===== config.mk =====
export PLATFORM = asap7
export DESIGN_NAME = ps2_keyboard_matrix
export DESIGN_NICKNAME = d
export VERILOG_FILES = /design/src/rtl/trs80_kbd_pkg.sv /design/src/rtl/ps2_rx.sv /design/src/rtl/ps2_keyboard_matrix.sv
export SDC_FILE = /design/constraint.sdc
export NUM_CORES = 1
export LEC_CHECK = 0
export ABC_AREA = 0
export BUFFER_PORTS_ARGS = -buffer_cell BUFx2_ASAP7_75t_R
export CAP_MARGIN = 20
export CORE_AREA = 0.8 0.8 13.7 13.9
export CORNER = BC
export DETAILED_ROUTE_END_ITERATION = 7
export DIE_AREA = 0 0 14.5 14.7
export PLACE_DENSITY = 0.81
export REMOVE_ABC_BUFFERS = 1
export SYNTH_ARGS = -nofsm -noshare
export SYNTH_HDL_FRONTEND = slang
export SYNTH_SLANG_ARGS = --single-unit

===== constraint.sdc =====
# times in ps, capacitances in fF
create_clock -name clock -period 350 [get_ports clock]
set_input_delay 35 -clock clock [delete_from_list [all_inputs] [get_ports clock]]
set_output_delay 35 -clock clock [all_outputs]
set_load 1 [all_outputs]

===== src/rtl/trs80_kbd_pkg.sv =====
// Shared types and constants for the TRS-80 Model I PS/2 keyboard source.
// Holds the PS/2 prefix codes, the decoder state enum and the set-2
// scancode to matrix position lookup.
package trs80_kbd_pkg;

    localparam logic [7:0] PS2_BREAK = 8'hF0;
    localparam logic [7:0] PS2_EXT   = 8'hE0;

    typedef enum logic [1:0] {
        IDLE    = 2'd0,
        EXT     = 2'd1,
        BRK     = 2'd2,
        EXT_BRK = 2'd3
    } kbd_state_t;

    typedef struct packed {
        logic       valid;
        logic [2:0] row;
        logic [2:0] col;
    } key_pos_t;

    function automatic key_pos_t mk_pos(input logic [2:0] row, input logic [2:0] col);
        key_pos_t p;
        p.valid = 1'b1;
        p.row   = row;
        p.col   = col;
        return p;
    endfunction

    // ext selects the E0-prefixed table; codes absent from a table are invalid.
    function automatic key_pos_t scancode_to_pos(input logic [7:0] code, input logic ext);
        key_pos_t p;
        p = '0;
        if (ext) begin
            case (code)
                8'h6C:   p = mk_pos(3'd6, 3'd1);   // Home  -> CLEAR
                8'h75:   p = mk_pos(3'd6, 3'd3);   // Up
                8'h72:   p = mk_pos(3'd6, 3'd4);   // Down
                8'h6B:   p = mk_pos(3'd6, 3'd5);   // Left
                8'h74:   p = mk_pos(3'd6, 3'd6);   // Right
                default: p = '0;
            endcase
        end else begin
            case (code)
                8'h54:   p = mk_pos(3'd0, 3'd0);   // @
                8'h1C:   p = mk_pos(3'd0, 3'd1);   // A
                8'h32:   p = mk_pos(3'd0, 3'd2);   // B
                8'h21:   p = mk_pos(3'd0, 3'd3);   // C
                8'h23:   p = mk_pos(3'd0, 3'd4);   // D
                8'h24:   p = mk_pos(3'd0, 3'd5);   // E
                8'h2B:   p = mk_pos(3'd0, 3'd6);   // F
                8'h34:   p = mk_pos(3'd0, 3'd7);   // G
                8'h33:   p = mk_pos(3'd1, 3'd0);   // H
                8'h43:   p = mk_pos(3'd1, 3'd1);   // I
                8'h3B:   p = mk_pos(3'd1, 3'd2);   // J
                8'h42:   p = mk_pos(3'd1, 3'd3);   // K
                8'h4B:   p = mk_pos(3'd1, 3'd4);   // L
                8'h3A:   p = mk_pos(3'd1, 3'd5);   // M
                8'h31:   p = mk_pos(3'd1, 3'd6);   // N
                8'h44:   p = mk_pos(3'd1, 3'd7);   // O
                8'h4D:   p = mk_pos(3'd2, 3'd0);   // P
                8'h15:   p = mk_pos(3'd2, 3'd1);   // Q
                8'h2D:   p = mk_pos(3'd2, 3'd2);   // R
                8'h1B:   p = mk_pos(3'd2, 3'd3);   // S
                8'h2C:   p = mk_pos(3'd2, 3'd4);   // T
                8'h3C:   p = mk_pos(3'd2, 3'd5);   // U
                8'h2A:   p = mk_pos(3'd2, 3'd6);   // V
                8'h1D:   p = mk_pos(3'd2, 3'd7);   // W
                8'h22:   p = mk_pos(3'd3, 3'd0);   // X
                8'h35:   p = mk_pos(3'd3, 3'd1);   // Y
                8'h1A:   p = mk_pos(3'd3, 3'd2);   // Z
                8'h45:   p = mk_pos(3'd4, 3'd0);   // 0
                8'h16:   p = mk_pos(3'd4, 3'd1);   // 1
                8'h1E:   p = mk_pos(3'd4, 3'd2);   // 2
                8'h26:   p = mk_pos(3'd4, 3'd3);   // 3
                8'h25:   p = mk_pos(3'd4, 3'd4);   // 4
                8'h2E:   p = mk_pos(3'd4, 3'd5);   // 5
                8'h36:   p = mk_pos(3'd4, 3'd6);   // 6
                8'h3D:   p = mk_pos(3'd4, 3'd7);   // 7
                8'h3E:   p = mk_pos(3'd5, 3'd0);   // 8
                8'h46:   p = mk_pos(3'd5, 3'd1);   // 9
                8'h52:   p = mk_pos(3'd5, 3'd2);   // :
                8'h4C:   p = mk_pos(3'd5, 3'd3);   // ;
                8'h41:   p = mk_pos(3'd5, 3'd4);   // ,
                8'h4E:   p = mk_pos(3'd5, 3'd5);   // -
                8'h49:   p = mk_pos(3'd5, 3'd6);   // .
                8'h4A:   p = mk_pos(3'd5, 3'd7);   // /
                8'h5A:   p = mk_pos(3'd6, 3'd0);   // ENTER
                8'h76:   p = mk_pos(3'd6, 3'd2);   // Esc   -> BREAK
                8'h29:   p = mk_pos(3'd6, 3'd7);   // SPACE
                8'h12:   p = mk_pos(3'd7, 3'd0);   // left shift
                8'h59:   p = mk_pos(3'd7, 3'd0);   // right shift
                default: p = '0;
            endcase
        end
        return p;
    endfunction

endpackage


===== src/rtl/ps2_rx.sv =====
// PS/2 device-to-host receiver: two-flop synchronisers, clock glitch filter,
// 11-bit framing with odd-parity check and an inactivity timeout that drops
// partial frames. Emits one byte_valid pulse per good frame.
module ps2_rx #(
    parameter int FILTER_LEN     = 8,
    parameter int TIMEOUT_CYCLES = 50000
) (
    input  logic       clock,
    input  logic       reset_n,
    input  logic       ps2_clk,
    input  logic       ps2_data,
    output logic [7:0] rx_byte,
    output logic       byte_valid
);

    localparam int FW = $clog2(FILTER_LEN + 1);
    localparam int TW = $clog2(TIMEOUT_CYCLES + 1);
    localparam logic [FW-1:0] FILT_LAST = FW'(FILTER_LEN - 1);
    localparam logic [TW-1:0] TMO_LAST  = TW'(TIMEOUT_CYCLES);

    logic [1:0]    clk_sync;
    logic [1:0]    data_sync;
    logic          filt_clk;
    logic          filt_prev;
    logic [FW-1:0] filt_cnt;
    logic [3:0]    bit_cnt;
    logic [9:0]    shift_q;
    logic [TW-1:0] tmo_cnt;
    logic          fall;
    logic          din;
    logic [10:0]   frame;
    logic          frame_ok;

    assign din      = data_sync[1];
    assign fall     = filt_prev & ~filt_clk;
    assign frame    = {din, shift_q};
    assign frame_ok = ~frame[0] & (^frame[9:1]) & frame[10];

    // Bring both PS/2 lines into the clock domain; idle bus level is high.
    always_ff @(posedge clock) begin
        if (!reset_n) begin
            clk_sync  <= 2'b11;
            data_sync <= 2'b11;
        end else begin
            clk_sync  <= {clk_sync[0], ps2_clk};
            data_sync <= {data_sync[0], ps2_data};
        end
    end

    // Accept a new ps2_clk level only after FILTER_LEN consecutive differing samples.
    always_ff @(posedge clock) begin
        if (!reset_n) begin
            filt_clk  <= 1'b1;
            filt_prev <= 1'b1;
            filt_cnt  <= '0;
        end else begin
            filt_prev <= filt_clk;
            if (clk_sync[1] != filt_clk) begin
                if (filt_cnt == FILT_LAST) begin
                    filt_clk <= clk_sync[1];
                    filt_cnt <= '0;
                end else begin
                    filt_cnt <= filt_cnt + 1'b1;
                end
            end else begin
                filt_cnt <= '0;
            end
        end
    end

    // Shift in one bit per filtered falling edge; check and publish on the 11th.
    always_ff @(posedge clock) begin
        if (!reset_n) begin
            bit_cnt    <= '0;
            shift_q    <= '0;
            tmo_cnt    <= '0;
            rx_byte    <= '0;
            byte_valid <= 1'b0;
        end else begin
            byte_valid <= 1'b0;
            if (fall) begin
                tmo_cnt <= '0;
                if (bit_cnt == 4'd0) begin
                    // Hunt for a start bit so a lost frame re-aligns cleanly.
                    if (!din) begin
                        shift_q <= {din, shift_q[9:1]};
                        bit_cnt <= 4'd1;
                    end
                end else if (bit_cnt == 4'd10) begin
                    bit_cnt <= '0;
                    if (frame_ok) begin
                        rx_byte    <= frame[8:1];
                        byte_valid <= 1'b1;
                    end
                end else begin
                    shift_q <= {din, shift_q[9:1]};
                    bit_cnt <= bit_cnt + 1'b1;
                end
            end else begin
                if (tmo_cnt != TMO_LAST) begin
                    tmo_cnt <= tmo_cnt + 1'b1;
                end else if (bit_cnt != 4'd0) begin
                    bit_cnt <= '0;
                end
            end
        end
    end

endmodule


===== src/rtl/ps2_keyboard_matrix.sv =====
// TRS-80 Model I keyboard source fed by a PS/2 set-2 keyboard.
// Decodes make/break/extended sequences into an 8x8 key matrix and returns
// the OR of the rows addressed by cpu_addr when keyboard_cs_n is low.
// Optional build macro KBD_F12_RESET_EN: F12 make pulses kbd_reset_req for
// one clock instead of being an unmapped code.
//
// state   | meaning
// IDLE    | waiting for a make code or a prefix
// EXT     | E0 seen, next code uses the extended table
// BRK     | F0 seen, next code releases a key
// EXT_BRK | E0 F0 seen, next code releases an extended key
module ps2_keyboard_matrix
    import trs80_kbd_pkg::*;
#(
    parameter int FILTER_LEN     = 8,
    parameter int TIMEOUT_CYCLES = 50000
) (
    input  logic       clock,
    input  logic       reset_n,
    input  logic       ps2_clk,
    input  logic       ps2_data,
    input  logic [7:0] cpu_addr,
    input  logic       keyboard_cs_n,
    output logic [7:0] keyboard_dout,
    output logic       kbd_reset_req
);

`ifdef KBD_F12_RESET_EN
    localparam logic [7:0] PS2_F12 = 8'h07;
`endif

    logic [7:0]      rx_byte;
    logic            byte_valid;
    kbd_state_t      state;
    logic [7:0][7:0] matrix;
    key_pos_t        norm_pos;
    key_pos_t        ext_pos;
    logic [7:0]      row_or;

    ps2_rx #(
        .FILTER_LEN     (FILTER_LEN),
        .TIMEOUT_CYCLES (TIMEOUT_CYCLES)
    ) u_rx (
        .clock      (clock),
        .reset_n    (reset_n),
        .ps2_clk    (ps2_clk),
        .ps2_data   (ps2_data),
        .rx_byte    (rx_byte),
        .byte_valid (byte_valid)
    );

    assign norm_pos = scancode_to_pos(rx_byte, 1'b0);
    assign ext_pos  = scancode_to_pos(rx_byte, 1'b1);

    // Decoder FSM owning the matrix and the reset-request pulse; steps only on byte_valid.
    always_ff @(posedge clock) begin
        if (!reset_n) begin
            state         <= IDLE;
            matrix        <= '0;
            kbd_reset_req <= 1'b0;
        end else begin
            kbd_reset_req <= 1'b0;
            if (byte_valid) begin
                case (state)
                    IDLE: begin
                        if (rx_byte == PS2_BREAK) begin
                            state <= BRK;
                        end else if (rx_byte == PS2_EXT) begin
                            state <= EXT;
`ifdef KBD_F12_RESET_EN
                        end else if (rx_byte == PS2_F12) begin
                            kbd_reset_req <= 1'b1;
`endif
                        end else if (norm_pos.valid) begin
                            matrix[norm_pos.row][norm_pos.col] <= 1'b1;
                        end
                    end
                    EXT: begin
                        if (rx_byte == PS2_BREAK) begin
                            state <= EXT_BRK;
                        end else begin
                            if (ext_pos.valid) begin
                                matrix[ext_pos.row][ext_pos.col] <= 1'b1;
                            end
                            state <= IDLE;
                        end
                    end
                    BRK: begin
                        if (norm_pos.valid) begin
                            matrix[norm_pos.row][norm_pos.col] <= 1'b0;
                        end
                        state <= IDLE;
                    end
                    EXT_BRK: begin
                        if (ext_pos.valid) begin
                            matrix[ext_pos.row][ext_pos.col] <= 1'b0;
                        end
                        state <= IDLE;
                    end
                    default: state <= IDLE;
                endcase
            end
        end
    end

    // Zero-latency read: OR together every row whose address bit is set.
    always_comb begin
        row_or = '0;
        for (int i = 0; i < 8; i++) begin
            if (cpu_addr[i]) begin
                row_or = row_or | matrix[i];
            end
        end
    end

    assign keyboard_dout = keyboard_cs_n ? 8'h00 : row_or;

endmodule


===== asap7_excerpts/config.mk =====
# From asap7/config.mk (excerpt)
# A value set with ?= is a default, which the design's own settings replace.
export DONT_USE_CELLS          = *x1p*_ASAP7* *xp*_ASAP7*
export DONT_USE_CELLS          += SDF* ICG*
export MIN_ROUTING_LAYER       ?= M2
export MIN_CLK_ROUTING_LAYER   ?= M4
export MAX_ROUTING_LAYER       ?= M7

===== asap7_excerpts/tech.lef =====
# From asap7/lef/asap7_tech_1x_201209.lef (excerpt)
LAYER M2
  TYPE ROUTING ;
  DIRECTION HORIZONTAL ;
  WIDTH 0.018 ;
  PITCH 0.045 0.036 ;
END M2
LAYER M3
  TYPE ROUTING ;
  DIRECTION VERTICAL ;
  PITCH 0.036 ;
  WIDTH 0.018 ;
END M3
LAYER M4
  TYPE ROUTING ;
  DIRECTION HORIZONTAL ;
  PITCH 0.048 ;
  WIDTH 0.024 ;
END M4
LAYER M5
  TYPE ROUTING ;
  DIRECTION VERTICAL ;
  PITCH 0.048 ;
  WIDTH 0.024 ;
END M5
LAYER M6
  TYPE ROUTING ;
  DIRECTION HORIZONTAL ;
  PITCH 0.064 ;
  WIDTH 0.032 ;
END M6
LAYER M7
  TYPE ROUTING ;
  DIRECTION VERTICAL ;
  PITCH 0.064 ;
  WIDTH 0.032 ;
  TYPE ROUTING ;
  DIRECTION VERTICAL ;
END M7
# From asap7/lef/asap7sc7p5t_28_R_1x_220121a.lef (excerpt)
SITE asap7sc7p5t
  CLASS CORE ;
  SIZE 0.054 BY 0.270 ;
END asap7sc7p5t

===== asap7_excerpts/setRC.tcl =====
# From asap7/setRC.tcl (excerpt)
# Resistance in kohm and capacitance in fF, per um of wire. Final timing uses extracted values instead.
set_layer_rc -layer M2 -resistance 4.62311E-02 -capacitance 1.84542E-01
set_layer_rc -layer M3 -resistance 3.63251E-02 -capacitance 1.53955E-01
set_layer_rc -layer M4 -resistance 2.03083E-02 -capacitance 1.89434E-01
set_layer_rc -layer M5 -resistance 1.93005E-02 -capacitance 1.71593E-01
set_layer_rc -layer M6 -resistance 1.18619E-02 -capacitance 1.76146E-01
set_layer_rc -layer M7 -resistance 1.25311E-02 -capacitance 1.47030E-01
set_wire_rc -signal -resistance 3.23151E-02 -capacitance 1.73323E-01
set_wire_rc -clock -resistance 5.13971E-02 -capacitance 1.44549E-01

===== asap7_excerpts/cells.lib =====
/* An excerpt, not the whole library; the values are those that the flow read. It holds, for a
   selection of cell families, the type with the most instances after synthesis of run 1. It also
   covers part of the worst setup path after layout of run 1. Delay tables are given for some arcs
   of that path, cut to the rows and columns near its slews and loads. Of an arc's conditions, only
   those that set its delay on the path are kept. All files have the units and conditions of the
   first. Everything else is left out. */
/* asap7/lib/NLDM/asap7sc7p5t_AO_RVT_FF_nldm_211120.lib.gz */
library (asap7sc7p5t_AO_RVT_FF_nldm_211120) {
  delay_model : table_lookup;
  capacitive_load_unit (1,ff);
  leakage_power_unit : "1pW";
  time_unit : "1ps";
  voltage_unit : "1V";
  nom_temperature : 0;
  nom_voltage : 0.77;
  operating_conditions (PVT_0P77V_0C) {
    process : 1;
    temperature : 0;
    voltage : 0.77;
  }
  lu_table_template (delay_template_7x7_x1) {
    variable_1 : input_net_transition;
    variable_2 : total_output_net_capacitance;
  }
  cell (AO211x2_ASAP7_75t_R) {
    area : 0.23328;
    pin (Y) {
      direction : output;
      function : "(A1 * A2) + (B) + (C)";
      timing () {
        related_pin : "B";
        timing_sense : positive_unate;
        timing_type : combinational;
        when : "(A1 * !A2 * !C)";
        cell_rise (delay_template_7x7_x1) {
          index_1 ("20, 40, 80");
          index_2 ("1.44, 2.88, 5.76");
          values ( \
            "21.8675, 24.4026, 28.7498", \
            "26.898, 29.5232, 33.9031", \
            "33.9506, 36.7238, 41.2305" \
          );
        }
      }
    }
    pin (A1) {
      direction : input;
      capacitance : 0.99904;
    }
    pin (A2) {
      direction : input;
      capacitance : 0.946684;
    }
    pin (B) {
      direction : input;
      capacitance : 0.903784;
    }
    pin (C) {
      direction : input;
      capacitance : 0.944065;
    }
  }
}
/* asap7/lib/NLDM/asap7sc7p5t_INVBUF_RVT_FF_nldm_220122.lib.gz */
library (asap7sc7p5t_INVBUF_RVT_FF_nldm_211120) {
  cell (INVx1_ASAP7_75t_R) {
    area : 0.04374;
    leakage_power () {
      value : 32.6162;
    }
    pin (Y) {
      direction : output;
      function : "!A";
    }
    pin (A) {
      direction : input;
      capacitance : 0.683716;
    }
  }
}
/* asap7/lib/NLDM/asap7sc7p5t_SIMPLE_RVT_FF_nldm_211120.lib.gz */
library (asap7sc7p5t_SIMPLE_RVT_FF_nldm_250407) {
  lu_table_template (delay_template_7x7) {
    variable_1 : input_net_transition;
    variable_2 : total_output_net_capacitance;
  }
  cell (AND2x4_ASAP7_75t_R) {
    area : 0.1458;
    pin (Y) {
      direction : output;
      function : "(A * B)";
      timing () {
        related_pin : "A";
        timing_sense : positive_unate;
        timing_type : combinational;
        cell_rise (delay_template_7x7) {
          index_1 ("10, 20, 40");
          index_2 ("2.88, 5.76, 11.52, 23.04");
          values ( \
            "15.1338, 17.6328, 21.9474, 29.8748", \
            "16.8354, 19.3491, 23.6948, 31.6259", \
            "19.2631, 21.8257, 26.2379, 34.2473" \
          );
        }
      }
    }
    pin (A) {
      direction : input;
      capacitance : 1.12829;
    }
    pin (B) {
      direction : input;
      capacitance : 1.0873;
    }
  }
  cell (AND3x1_ASAP7_75t_R) {
    area : 0.08748;
    cell_leakage_power : 64.4823;
    leakage_power () {
      value : 64.4823;
    }
    pin (Y) {
      direction : output;
      function : "(A * B * C)";
    }
    pin (A) {
      direction : input;
      capacitance : 0.653322;
    }
    pin (B) {
      direction : input;
      capacitance : 0.612447;
    }
    pin (C) {
      direction : input;
      capacitance : 0.645417;
    }
  }
  cell (NAND2x2_ASAP7_75t_R) {
    area : 0.1458;
    pin (Y) {
      direction : output;
      function : "(!A) + (!B)";
      timing () {
        related_pin : "B";
        timing_sense : negative_unate;
        timing_type : combinational;
        cell_rise (delay_template_7x7) {
          index_1 ("20, 40");
          index_2 ("2.88, 5.76, 11.52, 23.04");
          values ( \
            "12.9648, 17.418, 25.23, 40.6147", \
            "17.103, 22.9483, 32.1045, 47.5638" \
          );
        }
      }
    }
    pin (A) {
      direction : input;
      capacitance : 2.09909;
    }
    pin (B) {
      direction : input;
      capacitance : 2.22176;
    }
  }
  cell (OR3x1_ASAP7_75t_R) {
    area : 0.08748;
    cell_leakage_power : 72.8067;
    leakage_power () {
      value : 72.8067;
    }
    pin (Y) {
      direction : output;
      function : "(A) + (B) + (C)";
    }
    pin (A) {
      direction : input;
      capacitance : 0.653695;
    }
    pin (B) {
      direction : input;
      capacitance : 0.613187;
    }
    pin (C) {
      direction : input;
      capacitance : 0.646268;
    }
  }
  cell (XNOR2x1_ASAP7_75t_R) {
    area : 0.17496;
    pin (Y) {
      direction : output;
      function : "(A * B) + (!A * !B)";
      timing () {
        related_pin : "B";
        timing_sense : positive_unate;
        timing_type : combinational;
        when : "A";
        cell_rise (delay_template_7x7) {
          index_1 ("10, 20, 40, 80");
          index_2 ("0.72, 1.44, 2.88");
          values ( \
            "15.2475, 16.6891, 19.1478", \
            "16.9695, 18.4264, 20.9045", \
            "19.5197, 21.0044, 23.5344", \
            "23.2016, 24.7284, 27.3424" \
          );
        }
      }
    }
    pin (A) {
      direction : input;
      capacitance : 1.68122;
    }
    pin (B) {
      direction : input;
      capacitance : 1.69924;
    }
  }
}
/* asap7/lib/NLDM/asap7sc7p5t_SEQ_RVT_FF_nldm_220123.lib */
library (asap7sc7p5t_SEQ_RVT_FF_nldm_220123) {
  cell (DFFHQNx1_ASAP7_75t_R) {
    area : 0.2916;
    leakage_power () {
      value : 150.698;
    }
    pin (QN) {
      direction : output;
      function : "IQN";
    }
    pin (CLK) {
      direction : input;
      capacitance : 0.52201;
    }
    pin (D) {
      direction : input;
      capacitance : 0.62135;
    }
    ff (IQN,IQNN) {
      clocked_on : "CLK";
      next_state : "!D";
    }
  }
}

# Yosys cells after proc, flatten, opt, wreduce, memory -nomap -nowiden
# Memories as Yosys holds them, arrays and structs flattened. A register that Yosys moved wholly into a read port is not among the register bits.
# Cells that the tools add are included.
classes:
  n_addsub: 3
  eq_ne: 26
  bitwise: 23
  reduce_logical: 19
  n_mux: 43
  n_lt_le_gt_ge: 8
ops:
  columns: ["cell", "count"]
  rows:
  - ["$mux W64", 7]
  - ["$pmux W64 S4", 1]
  - ["$and A64 B64 Y64", 2]
  - ["$not A64 Y64", 2]
  - ["$or A64 B64 Y64", 2]
  - ["$mux W8", 11]
  - ["$or A8 B8 Y8", 7]
  - ["$demux W8 S3", 2]
  - ["$eq A8 B7 Y1 const B", 5]
  - ["$pmux W7 S5", 1]
  - ["$mux W10", 3]
  - ["$mux W4", 6]
  - ["$mux W7", 3]
  - ["$add A16 B1 Y16 const B", 1]
  - ["$eq A8 B8 Y1 const B", 2]
  - ["$lt A3 B4 Y1 const B", 4]
  - ["$ne A16 B16 Y1 const B", 1]
  - ["$ne A2 B2 Y1 const B", 8]
  - ["$ge A3 B1 Y1 const B", 4]
  - ["$reduce_xor A9 Y1", 1]
  - ["$add A4 B1 Y4 const B", 2]
  - ["$reduce_and A8 Y1", 1]
  - ["$not A1 Y1", 7]
  - ["$demux W1 S3", 2]
  - ["22 further kinds", 37]
totals:
  rom_bits: 896
  mem_count: 1
  reg_bits: 115
memory_table:
  columns: ["name", "words", "word_bits", "read_ports", "rd_clocked_by_memory_dff", "write_ports", "line", "text"]
  rows:
  - ["(no name shown)", 128, 7, 1, 1, 0, "trs80_kbd_pkg.sv:44", "case (code)"]

# Depth between registers and ports, before layout
# Gate-level depths: netlist of run 1.
depth:
  depth_word: 16
  mapped_depth: 14
  depth_no_buf: 11

# Modules after synthesis
# A second synthesis of run 1 with hierarchy kept.
unflattened:
  cells_unflattened: 734
  hier_area_um2: 88.617
by_module_without_submodules:
  columns: ["mod", "cells_each", "n_inst", "area_each_um2", "seq_area_each_um2"]
  rows:
  - ["ps2_keyboard_matrix", 506, 1, 57.912, 15.746]
  - ["ps2_rx", 228, 1, 30.705, 14.288]

# Least setup slack after synthesis of run 1
# OpenSTA, ideal clock, no wires.
synth_timing:
  kind: "register to register"
  from: "register u_rx.shift_q[6]"
  to: "register with a tool-made name"
  required_time_ps: 334.9
  stages_incl_launch_ff: 13
  t_arrival_ps: 305.5
  setup_time_ps: 15.1
  period_less_slack_ps: 320.6
  setup_slack_ps: 29.4
  path_cell_list: "DFFHQNx1 -> XNOR2x1 -> XNOR2x1 -> XNOR2x1 -> XNOR2x2 -> NAND2x2 -> BUFx6f -> AO221x2 -> BUFx2 -> AND3x1 -> AND3x1 -> AO211x2 -> OA33x2"
synth_lines:
  columns: ["element", "line", "text"]
  rows:
  - ["from (decl)", "ps2_rx.sv:27", "logic [9:0] shift_q;"]
  - ["from (signal assigned)", "ps2_rx.sv:86", "shift_q <= {din, shift_q[9:1]};"]
  - ["from (signal assigned)", "ps2_rx.sv:96", "shift_q <= {din, shift_q[9:1]};"]

# Use of the excerpt's cells after synthesis of run 1
synth_cell_usage:
  columns: ["cell", "count", "area_um2"]
  rows:
  - ["DFFHQNx1", 122, 35.575]
  - ["INVx1", 109, 4.768]
  - ["AND3x1", 95, 8.311]
  - ["OR3x1", 72, 6.299]
  - ["AO211x2", 4, 0.933]
  - ["XNOR2x1", 4, 0.700]
  - ["AND2x4", 1, 0.146]
  - ["NAND2x2", 1, 0.146]
  - ["types not in the excerpt (30)", 439, 45.154]
  - ["total", 847, 102.031]

# Worst setup path after layout of run 1, arc by arc
# Extracted parasitics: loads include the wires, and delays are computed at the effective capacitance, not at the whole load.
layout_launch:
  kind: "register to register"
  launch_clock_arrival_ps: 60.3
layout_arcs:
  columns: ["cell", "pins", "edges", "input_wire_delay_ps", "in_slew_ps", "fanout", "load_fF", "cell_delay_ps", "t_out_ps"]
  rows:
  - ["DFFHQNx1", "CLK->QN", "rise->rise", 0.0, 10.7, 4, 4.19, 48.3, 108.6]
  - ["XNOR2x1", "A->Y", "rise->rise", 0.2, 34.2, 1, 1.77, 22.9, 131.7]
  - ["XNOR2x1", "B->Y", "rise->rise", 0.1, 21.8, 1, 1.77, 19.2, 151.0]
  - ["XNOR2x1", "B->Y", "rise->rise", 0.1, 18.8, 1, 1.18, 17.7, 168.8]
  - ["XNOR2x2", "A->Y", "rise->fall", 0.1, 14.4, 10, 8.50, 36.9, 205.8]
  - ["NAND2x2", "B->Y", "fall->rise", 0.6, 27.2, 11, 7.79, 22.0, 228.3]
  - ["AO221x1", "A2->Y", "rise->rise", 0.6, 37.0, 4, 4.83, 37.7, 266.6]
  - ["BUFx3", "A->Y", "rise->rise", 0.4, 34.6, 16, 13.50, 29.2, 296.2]
  - ["AND2x4", "A->Y", "rise->rise", 1.7, 32.5, 9, 6.38, 21.1, 319.0]
  - ["AND3x1", "B->Y", "rise->rise", 0.6, 14.6, 4, 3.47, 27.2, 346.8]
  - ["AO211x2", "B->Y", "rise->rise", 0.2, 25.8, 2, 1.68, 23.7, 370.7]
  - ["OA33x2", "A3->Y", "rise->rise", 0.1, 10.2, 1, 0.81, 18.5, 389.4]
layout_path_end:
  t_arrival_ps: 389.5
  required_time_ps: 402.3
  setup_slack_ps: 12.8

==> results of run 1 <==
==> sequential cells by signal, indices dropped and copies added (netlist names), 2 cells and up, named ones only <==
signal          flops
matrix             64
u_rx.tmo_cnt       16
u_rx.shift_q       10
u_rx.rx_byte        8
u_rx.bit_cnt        4
u_rx.filt_cnt       4
state               2
u_rx.clk_sync       2
u_rx.data_sync      2
==> critical path, stage by stage, from the launching register on <==
cell      delay (ps)
DFFHQNx1          48
XNOR2x1           23
XNOR2x1           19
XNOR2x1           18
XNOR2x2           37
NAND2x2           22
AO221x1           38
BUFx3             29
AND2x4            21
AND3x1            27
AO211x2           24
OA33x2            19
==> cell usage after synthesis, drive strengths merged (3+ instances only) <==
| library cell | n | area, sq um |
|---|---|---|
| OR2 | 12 | 1.050 |
| AO221 | 27 | 3.951 |
| OA21 | 27 | 2.756 |
| AND4 | 22 | 2.245 |
| INV | 113 | 5.030 |
| AND3 | 95 | 8.311 |
| OR4 | 5 | 0.5103 |
| AO22 | 17 | 2.231 |
| AO211 | 4 | 0.9331 |
| OA22 | 3 | 0.4374 |
| XOR2 | 4 | 0.6415 |
| NOR2 | 12 | 1.050 |
| OAI21 | 57 | 6.648 |
| OA211 | 35 | 4.082 |
| OR3 | 72 | 6.299 |
| DFFHQN | 122 | 35.58 |
| NAND2 | 59 | 5.220 |
| AOI21 | 3 | 0.3499 |
| BUF | 56 | 4.418 |
| AO21 | 38 | 3.324 |
| AND2 | 40 | 3.558 |
| AO32 | 7 | 0.8165 |
| XNOR2 | 8 | 1.341 |
==> metrics by stage <==
| step | cell area (sq um) | hold slack, ps |
|---|---|---|
| global route | 110.0 | 8.530 |
| global placement | 103.5 | 30.83 |
| floorplan | 97.61 | 29.84 |
| detailed placement | 103.5 | 30.89 |
| CTS | 110.0 | 9.740 |
| finish | 110.0 | 12.23 |
==> layout make-up <==
class,count,area share
tap,96,0.02545
sequential,122,0.3234
clock inverter,1,0.0006627
inverter,113,0.04573
clock buffer,28,0.05553
tie,1,0.0003976
timing repair buffer,43,0.03101
multi-input combinational,555,0.5178
==> kinds of logic after synthesis <==
family,after synthesis,synth area share
AND/OR/NAND/NOR,319,0.2791
flip-flops,122,0.3487
adder cells (fa/ha/maj),2,0.002572
other,1,0.0004287
XOR/XNOR,12,0.01943
AO/OA/AOI/OAI,222,0.2572
buffers and inverters,169,0.09260
==> report_power, final <==
group / total (uW) / internal [uW] / switching (uW)
Sequential: 532 / 530 / 2.41
Clock: 710 / 495 / 216
Combinational: 24.6 / 8.13 / 16.4
Total: 1270 / 1030 / 235
==> worst max-delay path by stage <==
stage / end / slack, ps
after floorplan: flip-flop / -7
after global placement: flip-flop / 18
after detailed placement: flip-flop / 12
after CTS: flip-flop / 15
after global routing: flip-flop / 5
final: flip-flop / 13
==> per-layer routing <==
| metal | wire length (microns) | vias to the layer above | part of all wire |
|---|---|---|---|
| M3 | 1003 | 527 | 0.52 |
| M7 | 0 | - | 0 |
| M6 | 0 | 0 | 0 |
| M5 | 26 | 0 | 0.013 |
| M2 | 707 | 4038 | 0.37 |
| M1 | - | 2967 | - |
| M4 | 192 | 33 | 0.099 |
==> cell usage in the layout (no fill, tap or decap), drive strengths merged, types with 22 or more instances in the layout <==
cell type  instances
DFFHQN           122
INV              114
AND3              95
OR3               72
BUF               71
NAND2             59
OAI21             57
AND2              40
AO21              38
OA211             35
OA21              27
AO221             27
AND4              22
==> impl_metrics.py, run 1 <==
metrics = {
    "finish": {
        "drive_above_1_share": 0.2445,
        "multi_input_area_sq_um": 56.96,
        "area_growth_pct": 7.816,
        "antenna_cells": 0,
        "final_core_util": 0.6605,
        "final_cells": 959,
        "regArea_sq_um": 35.58,
        "nNetsFinal": 866,
        "fillers": 820,
    },
    "placement": {
        "place_congestion": 0.5857,
        "pre_cts_ws_ps": 11.84,
        "place_hpwl_microns": 1339,
        "io_buffers": 20,
        "placedCellCount": 926,
    },
    "clocking": {
        "clkSlewWorstSetupHoldPaths_ps": 11,
        "hold_buffers": 4,
        "cts_resized": 0,
        "htree_levels": 4,
        "cts_buffer_depth": 2,
        "cts_root_buffer": "BUFx4",
        "cts.sinks": 122,
        "cts_made_buffers": 17,
        "clock_latency_ps": 61,
        "cts_tree": "done",
        "postCtsSetupBuffers": 0,
    },
    "floorplan": {
        "die_h_microns": 14.70,
        "die_w_microns": 14.50,
        "core_area_sq_um": 166.6,
        "die-area_sq_um": 213.2,
        "floorplan.initialDensity": 0.6126,
        "rows": 48,
        "io_pins": 22,
    },
    "logic_synthesis": {
        "syn_avg_cell_area_sq_um": 0.1205,
        "synthFlopType": "DFFHQNx1",
        "synth_cell_type_count": 38,
        "synth_cells": 847,
        "synthArstFlopShare": 0,
        "netlist_area_sq_um": 102.0,
        "ys_ff_latch": 122,
        "yosys_warnings": 1,
        "ys_seq_area_frac": 0.3487,
    },
    "sta": {
        "worst_slack_ps": 12.79,
        "final.period_utilization": 0.9635,
        "finClkSkew_ps": 3.908,
        "layout_min_cycle_time_ps": 337.2,
        "tightest_slew_ps": 257.6,
        "timing.slew.headroom": 0.1950,
        "hold_viol": 0,
        "slew_viol_final": 0,
        "tns_ps": 0,
        "fmax_mhz": 2966,
        "rsz0062_at_grt": "no",
        "setup_violations": 0,
    },
    "worst_setup_path": {
        "critPathKind": "reg -> reg",
        "critPathMaxFanout": 16,
        "r2r_cells": 11,
        "critPathRequiredTime_ps": 402,
        "worstSetupEndpointType": "flip-flop",
        "arrival_ps": 389,
        "startpoint_type": "flip-flop",
        "cp-startpoint": "u_rx.shift_q[6]",
        "regToRegSetupSlack_ps": 13,
        "r2r_start": "u_rx.shift_q[6]",
    },
    "min_path": {
        "holdPathStages": 2,
        "min_to": "u_rx.rx_byte[7]",
        "min_from": "reset_n",
        "holdCritPathClass": "in -> reg",
    },
    "drt": {
        "drt-initial-drc-count": 230,
        "drc": 0,
        "vias": 7565,
        "routed_wl_microns": 1930,
        "dr.pass1.iters": 4,
        "routedWlPerCell_microns": 2.013,
        "viasPerCell": 7.888,
        "ant_nets": 0,
    },
    "power": {
        "p_total_uw": 1267,
        "power_density_mw_per_mm2": 11520,
        "ir_worst_vdd_v": 0.003557,
        "p_leak_uw": 0.07372,
    },
    "flow_run": {
        "max_cap_viol_count": 0,
    },
    "grt": {
        "busiest_layer": "M2",
        "grt_pass1_vias": 6711,
        "grt_use_m3": 0.2386,
        "grt_util_m4": 0.02578,
        "grtUsagem2": 0.2623,
        "overflow": 0,
        "grt_max_degree": 89,
        "grt_usage": 0.1138,
        "grt_pass1_wl_microns": 3193,
    },
    "outcome": {
        "outcome": "finished clean",
    },
}
No activity file was read; power rests on OpenSTA's default activity.
==> inputs of run 2 (changes only) <==
- MAX_ROUTING_LAYER: not set -> M5
==> impl_metrics.py, run 2 (same netlist as run 1, synthesis figures left out) <==
metrics = {
    "outcome": {
        "outcome": "finished clean",
    },
    "finish": {
        "reg_top3": "matrix: 64 flops, u_rx.tmo_cnt: 16 flops, u_rx.shift_q: 10 flops",
        "largest_register": "matrix",
        "final_cell_mix": "DFFHQNx1, INVx1, AND3x1, OR3x1, NAND2x1",
        "largest_register_ffs": 64,
        "final_common_cell": "DFFHQNx1",
        "drive_above_1_share": 0.2471,
        "area_growth_pct": 7.202,
        "antenna_cells": 0,
        "final_core_util": 0.6567,
        "nNetsFinal": 866,
    },
    "sta": {
        "layout_min_cycle_time_ps": 337.3,
        "tightest_slew_ps": 232.6,
        "hold_viol": 0,
        "fmax_mhz": 2964,
        "rsz0062_at_grt": "no",
        "timing.slew.headroom": 0.2732,
        "slew_viol_final": 0,
        "finClkSkew_ps": 5.019,
        "final.period_utilization": 0.9638,
        "setup_violations": 0,
    },
    "worst_setup_path": {
        "path_common_cell": "XNOR2x1",
        "worstSetupEndpointType": "flip-flop",
        "max_stage_delay_ps": 48,
        "arrival_ps": 391,
        "critPathMaxFanout": 16,
        "slowest_stage": "DFFHQNx1",
        "critPathRequiredTime_ps": 404,
        "startpoint_type": "flip-flop",
        "critPathTopFamily": "XOR/XNOR gates",
        "critPathBufInv": 1,
        "worstPathCellList": "XNOR2x1 > XNOR2x1 > XNOR2x1 > XNOR2x2 > NAND2x2 > AO221x1 > BUFx3 > AND2x4 > AND3x1 > AO211x2 > OA33x2",
        "critPathKind": "reg -> reg",
    },
    "drt": {
        "wl_m4_microns": 191,
        "vias": 7494,
        "m2Wirelength_microns": 704,
        "wl_m3_microns": 1008,
        "viasPerCell": 7.790,
        "dr.pass1.iters": 4,
        "drc": 0,
        "drt-initial-drc-count": 276,
        "routed_wl_microns": 1937,
        "ant_nets": 0,
        "routedWlPerCell_microns": 2.014,
    },
    "flow_run": {
        "max_cap_viol_count": 0,
    },
    "floorplan": {
        "core_area_sq_um": 166.6,
        "floorplan.initialDensity": 0.6126,
        "rows": 48,
        "io_pins": 22,
        "die_h_microns": 14.70,
        "die-area_sq_um": 213.2,
        "die_w_microns": 14.50,
    },
    "clocking": {
        "cts_buffer_depth": 2,
        "cts.sinks": 122,
        "hold_buffers": 4,
        "clock_latency_ps": 63,
        "cts_resized": 0,
        "cts_tree": "done",
        "htree_levels": 4,
        "postCtsSetupBuffers": 0,
        "cts_made_buffers": 17,
        "clkSlewWorstSetupHoldPaths_ps": 11,
        "cts_root_buffer": "BUFx4",
    },
    "min_path": {
        "holdCritPathClass": "in -> reg",
    },
    "grt": {
        "grt_max_degree": 89,
        "grt_usage": 0.1504,
        "grt_pass1_vias": 6845,
        "grt_pass1_wl_microns": 3215,
        "overflow": 0,
    },
    "power": {
        "ir_worst_vdd_v": 0.004093,
        "p_total_uw": 1194,
        "power_density_mw_per_mm2": 10910,
        "p_leak_uw": 0.07292,
    },
    "placement": {
        "io_buffers": 20,
        "place_hpwl_microns": 1359,
        "place_congestion": 0.6509,
    },
}
run 2: report_power, final:
group | switching, uW | internal, uW | leakage (uW) | total, uW
sequential | 2.57 | 530 | 0.0199 | 532
clock | 230 | 407 | 0.00515 | 637
combinational | 16.2 | 8.12 | 0.0479 | 24.4
total | 249 | 945 | 0.0729 | 1190
run 2: worst reg2reg max path, stage by stage, from the launching register on:
cell and delay [ps]:
DFFHQNx1 48, XNOR2x1 23, XNOR2x1 19, XNOR2x1 18
XNOR2x2 37, NAND2x2 22, AO221x1 38, BUFx3 29
AND2x4 23, AND3x1 28, AO211x2 24, OA33x2 19
run 2: worst paths after layout:
kind | slack [ps] | from | to | cells after the start
setup / recovery | 13 | u_rx.shift_q[6] | flip-flop | 11
hold / removal | 9 | reset_n | u_rx.rx_byte[7] | 2
setup reg to reg | 13 | u_rx.shift_q[6] | flip-flop | 11
hold reg to reg | 31 | u_rx.data_sync[0] | u_rx.data_sync[1] | 1
run 2: per-stage QoR:
step | setup WS (ps) | instances | area [sq um] | hold WS (ps) | setup TNS [ps]
floorplan | -6.692 | 791 | 97.61 | 29.84 | -6.729
global placement | 17.74 | 926 | 103.5 | 30.84 | 0
detailed placement | 11.46 | 926 | 103.5 | 30.98 | 0
CTS | 14.82 | 962 | 109.4 | 8.475 | 0
global route | 2.860 | 962 | 109.4 | 6.963 | 0
finish | 12.66 | 962 | 109.4 | 9.330 | 0
run 2: final cells by class:
type / count / area, sq um
fill: 817 / 57.18
multi-input combinational: 555 / 56.96
sequential: 122 / 35.58
inverter: 113 / 5.030
clock buffer: 24 / 4.928
timing repair buffer: 43 / 3.412
tap: 96 / 2.799
clock inverter: 8 / 0.6269
tie: 1 / 0.04374
run 2: per-layer routing:
| layer | global-route usage | share of wire | vias to the layer above |
|---|---|---|---|
| M6 | - | 0 | 0 |
| M1 | - | - | 2972 |
| M5 | 0.02599 | 0.017 | 0 |
| M4 | 0.02877 | 0.099 | 41 |
| M7 | - | 0 | - |
| M2 | 0.2638 | 0.36 | 4002 |
| M3 | 0.2408 | 0.52 | 479 |
==> inputs of run 3 (changes only) <==
- ABC_AREA: 0 -> 1
- CAP_MARGIN: 20 -> not set
- CORE_AREA: 0.8 0.8 13.7 13.9 -> 0.8 0.8 14.7 14.9
- DIE_AREA: 0 0 14.5 14.7 -> 0 0 15.5 15.7
==> impl_metrics.py, run 3 <==
metrics = {
    "logic_synthesis": {
        "yosysTopAreaCellShare": 0.2998,
        "netlist_area_sq_um": 118.7,
        "synthFlopType": "DFFHQNx1",
        "yosys.area.top_type": "DFFHQNx1",
        "synthArstFlopShare": 0,
        "synth_most_common_cell": "INVx1",
        "synth_cells": 1013,
        "ys_ff_latch": 122,
        "syn_avg_cell_area_sq_um": 0.1171,
        "synth_area_leaders": "DFFHQNx1, AO21x1, AOI21x1, NAND3x1, NAND2x1",
        "synth_common_cells": "INVx1, DFFHQNx1, AO21x1",
        "ys_seq_area_frac": 0.2998,
        "yosys_warnings": 1,
        "synth_cell_type_count": 37,
    },
    "clocking": {
        "cts_buffer_depth": 2,
        "clock_latency_ps": 63,
        "clkSlewWorstSetupHoldPaths_ps": 12,
        "hold_buffers": 4,
        "cts_root_buffer": "BUFx4",
        "cts.sinks": 122,
        "cts_tree": "done",
        "htree_levels": 4,
        "cts_resized": 0,
        "postCtsSetupBuffers": 0,
        "cts_made_buffers": 17,
    },
    "drt": {
        "dr.pass1.iters": 4,
        "ant_nets": 0,
        "drt-initial-drc-count": 246,
        "routedWlPerCell_microns": 1.887,
        "wl_m3_microns": 1098,
        "m2Wirelength_microns": 875,
        "wl_m4_microns": 167,
        "drc": 0,
        "viasPerCell": 7.382,
        "vias": 8511,
        "routed_wl_microns": 2176,
    },
    "grt": {
        "grt_max_degree": 37,
        "grt_pass1_wl_microns": 3609,
        "grt_usage": 0.1461,
        "overflow": 0,
        "grt_pass1_vias": 7794,
    },
    "finish": {
        "antenna_cells": 0,
        "largest_register_ffs": 64,
        "nNetsFinal": 1049,
        "area_growth_pct": 8.048,
        "final_cell_mix": "INVx1, DFFHQNx1, AO21x1, NAND2x1, NOR2x1",
        "drive_above_1_share": 0.2202,
        "final_area_sq_um": 128.2,
        "final_common_cell": "INVx1",
        "reg_top3": "matrix: 64 flops, u_rx.tmo_cnt: 16 flops, u_rx.shift_q: 10 flops",
        "largest_register": "matrix",
    },
    "sta": {
        "finClkSkew_ps": 4.165,
        "rsz0062_at_grt": "no",
        "slew_viol_final": 0,
        "final.period_utilization": 0.9399,
        "layout_min_cycle_time_ps": 329.0,
        "fmax_mhz": 3040,
        "timing.slew.headroom": 0.5705,
        "tns_ps": 0,
        "tightest_slew_ps": 137.4,
        "setup_violations": 0,
        "worst_slack_ps": 21.04,
        "hold_viol": 0,
    },
    "worst_setup_path": {
        "arrival_ps": 386,
        "worstSetupEndpointType": "flip-flop",
        "critPathMaxFanout": 9,
        "critPathRequiredTime_ps": 407,
        "startpoint_type": "flip-flop",
        "critPathKind": "reg -> reg",
    },
    "floorplan": {
        "die_w_microns": 15.50,
        "floorplan.initialDensity": 0.6090,
        "rows": 52,
        "core_area_sq_um": 194.8,
        "die-area_sq_um": 243.4,
        "die_h_microns": 15.70,
        "io_pins": 22,
    },
    "placement": {
        "io_buffers": 20,
        "place_hpwl_microns": 1570,
        "pre_cts_ws_ps": 24.68,
        "place_congestion": 0.6019,
        "postPlaceCellArea_sq_um": 122.2,
    },
    "min_path": {
        "holdCritPathClass": "in -> reg",
    },
    "power": {
        "p_leak_uw": 0.08510,
        "power_density_mw_per_mm2": 9204,
        "ir_worst_vdd_v": 0.003345,
    },
    "flow_run": {
        "max_cap_viol_count": 0,
    },
    "outcome": {
        "outcome": "finished clean",
    },
}
run 3: cell families (layout without fill, tap and decap cells):
logic type,Yosys count,in the layout,synth area share
AOI/OAI and AO/OA,293,293,0.2670
buffers and inverters,197,233,0.08723
other,1,1,0.0003686
xor gates and xnor gates,10,10,0.01364
and+or+nand+nor,390,390,0.3320
DFF,122,122,0.2998
run 3: critical path: stages (launching register included):
cell	delay, ps
DFFHQNx1	55
XNOR2x2	34
NAND2x1	10
AOI21x1	10
OAI21x1	12
AOI21x1	17
BUFx3	24
AND2x2	21
NOR2x2	19
NOR2x2	25
NAND2x2	19
NOR2x1	19
NAND2x1	19
AOI21x1	12
AOI21x1	15
NAND2x2	7
run 3: area by class of cell:
class                           instances  area, sq um
Clock buffer                           19        4.039
Clock inverter                         13        1.720
Fill cell                            1056        66.63
Inverter                              154        6.867
Multi-Input combinational cell        693        72.75
Sequential cell                       122        35.59
Tap cell                              104        3.033
Tie cell                                1      0.04374
Timing Repair Buffer                   47        4.170
run 3: per-layer routing:
metal / GRT usage / part of all wire
M2: 0.2659 / 0.40
M3: 0.2321 / 0.50
M4: 0.02189 / 0.077
M5: 0.02383 / 0.016
M6: - / 0
M7: - / 0
run 3: worst paths after layout:
path / start / end / slack (ps) / cells after the start
setup / recovery: u_rx.shift_q[7] / flip-flop / 21 / 15
setup reg to reg: u_rx.shift_q[7] / flip-flop / 21 / 15
hold reg to reg: u_rx.data_sync[0] / u_rx.data_sync[1] / 31 / 1
hold / removal: reset_n / u_rx.rx_byte[2] / 4 / 3
run 3: metrics by stage:
step,hold WS [ps],total power [uW],util,std cells
6_report,3.828,1180,0.6580,1153
3_3_place_gp,31.41,578.4,0.6270,1117
4_1_cts,2.653,1184,0.6580,1153
5_1_grt,2.722,1201,0.6580,1153
3_5_place_dp,31.14,578.5,0.6270,1117
2_1_floorplan,29.84,566.3,-,970
run 3: power breakdown:
part | switching (uW) | internal (uW)
Combinational | 23.6 | 9.92
Clock | 263 | 355
Sequential | 1.29 | 528
Total | 287 | 893
